<file path="config.mk">
export PLATFORM = ihp-sg13g2
export DESIGN_NAME = mul_hilo_stage
export DESIGN_NICKNAME = d
export VERILOG_FILES = /design/src/rtl/mul_hilo_stage.sv
export SDC_FILE = /design/constraint.sdc
export NUM_CORES = 1
export LEC_CHECK = 0
export ABC_AREA = 1
export ABC_CLOCK_PERIOD_IN_PS = 1750
export BUFFER_PORTS_ARGS = -buffer_cell sg13g2_buf_2
export CAP_MARGIN = 20
export CORE_ASPECT_RATIO = 2
export CORE_MARGIN = 20
export CORE_UTILIZATION = 52
export DETAILED_ROUTE_END_ITERATION = 10
export HOLD_SLACK_MARGIN = 0.03
export PLACE_DENSITY_LB_ADDON = 0.08
export REMOVE_ABC_BUFFERS = 1
export SLEW_MARGIN = 5
export SYNTH_ARGS = -nofsm -noshare
export SYNTH_HDL_FRONTEND = slang
export SYNTH_SLANG_ARGS = --single-unit
</file>
<file path="constraint.sdc">
create_clock -name clock -period 1.75 [get_ports clock]
set_clock_uncertainty 0.15 [all_clocks]
set_input_delay 0.175 -clock clock [delete_from_list [all_inputs] [get_ports clock]]
set_output_delay 0.175 -clock clock [all_outputs]
set_load 0.01 [all_outputs]
</file>
<file path="src/rtl/mul_hilo_stage.sv">
// ---------------------------------------------------------------------------
// mul_hilo_stage
//
// Sequencing and writeback stage wrapped around a combinational 32x32 signed
// multiplier. It latches the operands onto the multiplier inputs, holds them
// for LATENCY settle cycles, then captures the 64-bit product into the
// architectural HI/LO registers. It also services direct HI/LO writes
// (mthi/mtlo) while no multiply is in flight.
//
// Parameters
//   LATENCY     settle cycles before capture, legal range 1..15
//
// Optional feature
//   MUL_OVERFLOW_FLAG_EN  when defined, `overflow` reports whether the last
//                         captured product fits in 32 signed bits. When
//                         undefined, `overflow` is tied to 0 and the port
//                         list is unchanged.
//
// Ports
//   clock       in   1   system clock, rising edge
//   reset       in   1   synchronous, active-high reset
//   start       in   1   request a multiply (sampled only in IDLE)
//   op_a        in   32  multiplicand (signed)
//   op_b        in   32  multiplier (signed)
//   mul_Q       out  32  operand register feeding the multiplier _Q input
//   mul_M       out  32  operand register feeding the multiplier _M input
//   mul_result  in   64  product returned by the multiplier
//   HI_in       in   32  direct write data for HI
//   LO_in       in   32  direct write data for LO
//   HI_write    in   1   direct HI write enable (IDLE only)
//   LO_write    in   1   direct LO write enable (IDLE only)
//   busy        out  1   high in WAIT and CAPTURE
//   done        out  1   one-cycle pulse in the cycle HI/LO hold the product
//   HI_out      out  32  HI register
//   LO_out      out  32  LO register
//   overflow    out  1   captured product does not fit in 32 signed bits
// ---------------------------------------------------------------------------
module mul_hilo_stage #(
  parameter int LATENCY = 2
) (
  input  logic        clock,
  input  logic        reset,
  input  logic        start,
  input  logic [31:0] op_a,
  input  logic [31:0] op_b,
  output logic [31:0] mul_Q,
  output logic [31:0] mul_M,
  input  logic [63:0] mul_result,
  input  logic [31:0] HI_in,
  input  logic [31:0] LO_in,
  input  logic        HI_write,
  input  logic        LO_write,
  output logic        busy,
  output logic        done,
  output logic [31:0] HI_out,
  output logic [31:0] LO_out,
  output logic        overflow
);

  typedef enum logic [1:0] {
    ST_IDLE    = 2'd0,
    ST_WAIT    = 2'd1,
    ST_CAPTURE = 2'd2
  } state_e;

  // Reload value for the settle counter. WAIT is left when the counter reads
  // zero, so loading LATENCY-1 gives exactly LATENCY WAIT cycles.
  localparam logic [3:0] COUNT_RELOAD = 4'(LATENCY - 1);

  state_e      state_q, state_d;
  logic [3:0]  count_q, count_d;
  logic [31:0] mul_q_q, mul_q_d;
  logic [31:0] mul_m_q, mul_m_d;
  logic [31:0] hi_q, hi_d;
  logic [31:0] lo_q, lo_d;
  logic        busy_q, busy_d;
  logic        done_q, done_d;

`ifdef MUL_OVERFLOW_FLAG_EN
  logic        overflow_q, overflow_d;
  logic        product_overflows;

  // The product fits in 32 signed bits only when the upper word is a pure
  // sign extension of bit 31.
  assign product_overflows = (mul_result[63:32] != {32{mul_result[31]}});
`endif

  // -------------------------------------------------------------------------
  // Next-state and register-update logic
  // -------------------------------------------------------------------------
  always_comb begin
    // NOTE: every signal written here gets a default first so that no path
    // through the case leaves it unassigned, which would infer a latch.
    state_d = state_q;
    count_d = count_q;
    mul_q_d = mul_q_q;
    mul_m_d = mul_m_q;
    hi_d    = hi_q;
    lo_d    = lo_q;
    done_d  = 1'b0;
`ifdef MUL_OVERFLOW_FLAG_EN
    overflow_d = overflow_q;
`endif

    unique case (state_q)
      ST_IDLE: begin
        // Direct writes land even when a start is accepted in the same cycle;
        // the later capture overwrites both registers anyway.
        if (HI_write) hi_d = HI_in;
        if (LO_write) lo_d = LO_in;
        if (start) begin
          mul_q_d = op_a;
          mul_m_d = op_b;
          count_d = COUNT_RELOAD;
          state_d = ST_WAIT;
        end
      end

      ST_WAIT: begin
        // start and direct writes are ignored here: nothing is queued.
        if (count_q == 4'd0) begin
          state_d = ST_CAPTURE;
        end else begin
          count_d = count_q - 4'd1;
        end
      end

      ST_CAPTURE: begin
        hi_d    = mul_result[63:32];
        lo_d    = mul_result[31:0];
        done_d  = 1'b1;
        state_d = ST_IDLE;
`ifdef MUL_OVERFLOW_FLAG_EN
        overflow_d = product_overflows;
`endif
      end

      default: begin
        state_d = ST_IDLE;
      end
    endcase

    // busy is registered from the next state so that it is already high in
    // the first WAIT cycle and already low in the cycle done pulses.
    busy_d = (state_d != ST_IDLE);
  end

  // -------------------------------------------------------------------------
  // State registers
  // -------------------------------------------------------------------------
  // NOTE: sequential state is updated with non-blocking assignments so every
  // register samples the pre-edge values, independent of statement order.
  always_ff @(posedge clock) begin
    if (reset) begin
      state_q <= ST_IDLE;
      count_q <= 4'd0;
      mul_q_q <= 32'd0;
      mul_m_q <= 32'd0;
      hi_q    <= 32'd0;
      lo_q    <= 32'd0;
      busy_q  <= 1'b0;
      done_q  <= 1'b0;
    end else begin
      state_q <= state_d;
      count_q <= count_d;
      mul_q_q <= mul_q_d;
      mul_m_q <= mul_m_d;
      hi_q    <= hi_d;
      lo_q    <= lo_d;
      busy_q  <= busy_d;
      done_q  <= done_d;
    end
  end

`ifdef MUL_OVERFLOW_FLAG_EN
  always_ff @(posedge clock) begin
    if (reset) begin
      overflow_q <= 1'b0;
    end else begin
      overflow_q <= overflow_d;
    end
  end

  assign overflow = overflow_q;
`else
  assign overflow = 1'b0;
`endif

  // -------------------------------------------------------------------------
  // Outputs
  // -------------------------------------------------------------------------
  assign mul_Q  = mul_q_q;
  assign mul_M  = mul_m_q;
  assign HI_out = hi_q;
  assign LO_out = lo_q;
  assign busy   = busy_q;
  assign done   = done_q;

endmodule
</file>
==> flow_summary_export.csv, run 1 <==
group,metric,value,unit
floorplanning,dieArea,0.0366,mm²
floorplanning,io_pins,328,
sta,fin_ws,0.0726,ns
critical_path,start_kind,"flip-flop",
pwr,intPower,8.23,mW
pwr,swShare,0.219,
place,gp_congestion,0.644,
clocking,cts_max_path_buffers,3,
sta,drv_fanout,1,
floorplanning,start_util,0.531,
routing,drt_iter0_markers,891,
clocking,clock-root-buffer,"buf_8",
sta,setup_viol,0,
job,max_cap_violations,0,
floorplanning,core_area,0.0219,mm²
place,portBuffers,326,
synthesis,synth_area,0.0116,mm²
floorplanning,taps,0,
layout,layout.nets,1633,
sta,final_max_slew_viol_count,0,
sta,slew_headroom,0.899,
layout,layout-drive-gt1-share,0.277,
layout,layout_common_cells,"337 x buf_2, 195 x dlygate4sd3_1, 192 x o21ai_1",
min_path,hp-class,"primary input to flip-flop",
layout,syn_to_final_growth,75.2,%
critical_path,required,1.84,ns
sta,fin_crit,1.68,ns
global_route,grt_pass1_vias,8542,
critical_path,crit_type,"flip-flop to flip-flop",
pwr,p_total,10.5,mW
pwr,irDropWorstVdd,8.99,mV
clocking,clock-sinks,136,
floorplanning,die_h,251,µm
synthesis,ys_types,22,
synthesis,syn_avg_cell_area,16.8,µm²
place,post-place-ws,0.371,ns
pwr,seq_power_share,0.458,
critical_path,slowest_delay,0.39,ns
synthesis,synth_cells,690,
run_status,violations,"fanout limit",
routing,viasPerCell,6.00,
global_route,grt_overflow,0,
global_route,grt_first_pass_wirelength,69.7,mm
clocking,h-tree-depth,5,
global_route,grt_max_degree,17,
sta,period_share,0.959,
run_status,outcome,"finished with violations",
critical_path,endpoint_kind,"flip-flop",
layout,nFillCells,483,
routing,drt.antenna.violating_nets,0,
sta,fmax,596,MHz
global_route,grt_antenna_before_repair,0,
routing,wl,48.0,mm
pwr,leakage,350,nW
layout,layout_commonest_cell,"buf_2",
synthesis,ys_warn_count,1,
critical_path,cp_cell_sequence,"inv_2, nand2_2, buf_1, buf_4, nand2b_1, o21ai_1, a21oi_1, dlygate4sd3_1",
floorplanning,rows,55,
routing,drt_first_pass_iters,5,
clocking,cts_made_buffers,49,
synthesis,synth_seq_area_share,0.574,
place,dpl.hpwl,25.4,mm
sta,hold_viol,0,
routing,vias,8649,
critical_path,worst_path_max_delay_cell,"dlygate4sd3_1",
clocking,worstSkewPairLatency,0.36,ns
routing,drc,0,
clocking,cts_tree,"built",
critical_path,path_max_fanout,8,
sta,rsz0062_at_grt,"yes",
synthesis,ys_ff_latch,136,
global_route,grtUsageTotal,0.177,
pwr,clkPwrFrac,0.375,
layout,finalCoreUtilization,0.930,
sta,worstMarginPinSlew,0.252,ns
sta,holdWs,0.123,ns
pwr,p_comb_frac,0.166,
layout,antenna_cells,0,
pwr,p_sw,2.31,mW
routing,wl_per_cell,33.3,µm
critical_path,cp.arrival,1.77,ns
floorplanning,die_w,146,µm
pwr,power_density,518,mW/mm²
clocking,clk_pin_slew,0.03,ns
## power groups by stage
| stage | Sequential, mW | Clock, mW | Combinational, mW |
|---|---|---|---|
| final | 4.83 | 3.96 | 1.75 |
| after CTS | 4.80 | 3.86 | 1.57 |
| after detailed placement | 4.82 | 0 | 1.21 |
| after floorplan | 4.87 | 0 | 0.498 |
| after global placement | 4.81 | 0 | 1.19 |
| after global routing | 4.85 | 4.09 | 1.87 |
## final timing paths
check,cells past startpoint,slack [ns],from,to
max,8,0.07,state_q[0],LO_out[2]
min,5,0.12,HI_write,HI_out[3]
max reg2reg,8,0.07,state_q[0],LO_out[2]
min reg2reg,2,0.14,mul_M[10],mul_M[10]
## critical path, delay by kind of cell (launching register included)
kind            cells  cell delay [ns]
flops               1             0.23
compound gates      2             0.15
buf+inv             4             0.80
simple gates        2             0.22
## state kept, by name (all words and copies together), names as in the netlist
register	cells
state_q	2
HI_out	32
done	1
busy	1
mul_M	32
mul_Q	32
count_q	4
LO_out	32
## cell families (layout without fill, tap and decap cells)
| group | after synthesis | after routing | share of synthesized area |
|---|---|---|---|
| AO/OA/AOI/OAI | 324 | 324 | 0.253 |
| XOR/XNOR | 2 | 2 | 0.00250 |
| buffers and inverters | 133 | 750 | 0.0976 |
| flip-flops | 136 | 136 | 0.574 |
| other | 2 | 137 | 0.00125 |
| AND/OR/NAND/NOR | 93 | 93 | 0.0711 |
## metrics by stage
step                std cells  instance area (µm²)  TNS (ns)
floorplan                 766                11900    -47.93
detailed placement       1189                15600         0
CTS                      1441                20300         0
global route             1442                20300   -0.0137
finish                   1442                20300         0
global placement         1189                15600         0
## metal layers
metal	GRT usage	routed length, µm	vias to the layer above	part of all wire
Metal1	-	-	3794	-
Metal2	0.452	22300	4203	0.46
Metal3	0.259	20900	650	0.43
Metal4	0.0240	4840	2	0.10
Metal5	0	8	-	0.00017
## layout make-up
cell class / instances / area, µm² / area share
clock buffer: 49 / 1500 / 0.0740
clock inverter: 8 / 43.5 / 0.00214
inverter: 74 / 408 / 0.0201
multi-input combinational: 419 / 3800 / 0.187
sequential: 136 / 6660 / 0.328
tie: 137 / 994 / 0.0489
timing repair buffer: 619 / 6910 / 0.340
## cells in the mapped netlist
cell type,number,area (µm²)
nor2_1,5,36.3
buf_1,6,43.5
nand2b_1,64,581
inv_1,71,386
nor2b_1,1,9.07
xnor2_1,2,29.0
nor3_1,1,9.07
o21ai_1,192,1740
tiehi,1,7.26
buf_4,18,261
inv_2,3,21.8
nor2_2,5,54.4
buf_8,7,165
nand2_2,1,10.9
buf_2,28,254
tielo,1,7.26
nand2_1,12,87.1
a22oi_1,1,10.8
nand4_1,1,10.9
dfrbpq_1,136,6660
nand3_1,3,27.2
a21oi_1,131,1190
## what timing repair did
action	in CTS	in global routing
hold endpoints to repair	134	0
hold buffers	195	0
setup buffers	0	2
gates resized for setup	0	9
endpoints found under the setup margin	0	53
Power figures use the tool's default switching activity.
==> inputs of run 2 (changes only) <==
Settings changed: ABC_CLOCK_PERIOD_IN_PS 1750 to 1900, CORE_UTILIZATION 52 to 48.
Clock period 1.75 ns to 1.9 ns, I/O delays scaled along.
==> flow_summary_export.csv, run 2 (same netlist as run 1, synthesis figures left out) <==
group,metric,value,unit
critical_path,cp.arrival,1.90,ns
sta,setup_tns,0,ns
job,max_cap_violations,0,
sta,drv_fanout,1,
floorplanning,taps,0,
critical_path,endpoint_kind,"flip-flop",
min_path,holdCritStartpoint,"HI_write",
layout,layout_common_cells,"342 x buf_2, 194 x dlygate4sd3_1, 192 x o21ai_1",
critical_path,r2r-start,"state_q[1]",
floorplanning,core_area,0.0236,mm²
layout,layout-drive-gt1-share,0.281,
clocking,worstSkewPairLatency,0.36,ns
sta,fmax,552,MHz
clocking,cts_max_path_buffers,3,
sta,period_share,0.953,
sta,slew_headroom,0.863,
layout,seq_area,0.00666,mm²
layout,multi_input_area,0.00380,mm²
routing,drc,0,
layout,layout.nets,1629,
layout,antenna_cells,0,
clocking,cts_made_buffers,49,
place,post-place-ws,0.414,ns
sta,hold_viol,0,
critical_path,crit_type,"flip-flop to flip-flop",
global_route,grt_antenna_before_repair,0,
pwr,p_total,9.59,mW
floorplanning,die_w,150,µm
floorplanning,rows,57,
layout,syn_to_final_growth,75.0,%
clocking,h-tree-depth,5,
floorplanning,dieArea,0.0390,mm²
layout,finalCoreUtilization,0.861,
routing,drt_iter0_markers,629,
critical_path,required,1.99,ns
pwr,irDropWorstVdd,6.07,mV
min_path,hp-class,"primary input to flip-flop",
sta,worstMarginPinSlew,0.344,ns
pwr,power_density,472,mW/mm²
routing,drt.antenna.violating_nets,0,
run_status,outcome,"finished with violations",
run_status,violations,"fanout limit",
layout,stdcell_count,1438,
routing,drt_first_pass_iters,4,
routing,wl_per_cell,29.7,µm
clocking,clock-root-buffer,"buf_8",
sta,final_max_slew_viol_count,0,
floorplanning,start_util,0.492,
global_route,grtUsageTotal,0.144,
clocking,clock-sinks,136,
critical_path,start_kind,"flip-flop",
sta,fin_crit,1.81,ns
routing,viasPerCell,5.59,
layout,nFillCells,717,
critical_path,path_max_fanout,8,
place,gp_congestion,0.632,
routing,vias,8032,
place,portBuffers,326,
sta,fin_ws,0.0898,ns
routing,wl,42.7,mm
floorplanning,io_pins,328,
place,placed_cells,1187,
critical_path,crit_start,"state_q[1]",
pwr,leakage,440,nW
sta,setup_viol,0,
sta,rsz0062_at_grt,"no",
global_route,grt_pass1_vias,7852,
floorplanning,die_h,260,µm
global_route,grt_max_degree,17,
global_route,grt_overflow,0,
clocking,clk_pin_slew,0.02,ns
clocking,postCtsSetupRepairBufs,0,
clocking,cts_tree,"built",
layout,layout_commonest_cell,"buf_2",
global_route,grt_first_pass_wirelength,61.5,mm
place,dpl.hpwl,25.6,mm
==> run 2: changes by cell type in the layout (fill, tap and decap cells not counted) <==
cell           before  now
buf_1              84   75
buf_2             337  342
buf_8              35   36
dfrbpq_1          135  136
dfrbpq_2            1    0
dlygate4sd3_1     195  194
nand2_1            11   12
nand2_2             2    1
==> run 2: routing by layer <==
metal   share of wire  routed length (µm)  track usage  vias up
Metal1              -                   -            -     3789
Metal2           0.49               21100        0.371     3751
Metal3           0.43               18400        0.211      490
Metal4          0.077                3290       0.0121        2
Metal5        0.00023                  10            0        -
==> run 2: where the power goes <==
part | switching, mW | internal [mW]
Clock | 1.10 | 2.51
Combinational | 0.778 | 0.773
Sequential | 0.134 | 4.30
==> run 2: worst paths after layout <==
| check | slack (ns) | depth (start not counted) | endpoint |
|---|---|---|---|
| max reg2reg | 0.09 | 7 | HI_out[12] |
| max | 0.09 | 7 | HI_out[12] |
| min reg2reg | 0.14 | 2 | mul_Q[28] |
| min | 0.13 | 4 | HI_out[28] |
==> run 2: critical path, stage by stage, from the launching register on <==
cell           delay (ns)
dfrbpq_1             0.24
nand2_1              0.31
buf_2                0.19
buf_2                0.14
nand2b_1             0.07
o21ai_1              0.08
dlygate4sd3_1        0.42
a21oi_1              0.08
==> run 2: through the flow <==
stage	area (µm²)	hold WS (ns)
after CTS	20300	0.118
after global placement	15600	0.124
after global routing	20300	0.154
after floorplan	11900	0.0927
after detailed placement	15600	0.127
final	20300	0.134
==> run 2: layout make-up <==
| type | instances | area share |
|---|---|---|
| inverters | 74 | 0.0201 |
| multi-input cells | 419 | 0.187 |
| tie cells | 137 | 0.0490 |
| clock inverters | 8 | 0.00214 |
| clock buffers | 49 | 0.0741 |
| repair buffers | 615 | 0.340 |
| flip-flops and latches | 136 | 0.328 |
==> run 2: timing repair <==
action                     in CTS  in global routing
hold endpoints to repair      134                  0
setup endpoints to repair       0                  4
hold buffers                  194                  0
resized for setup               0                  2
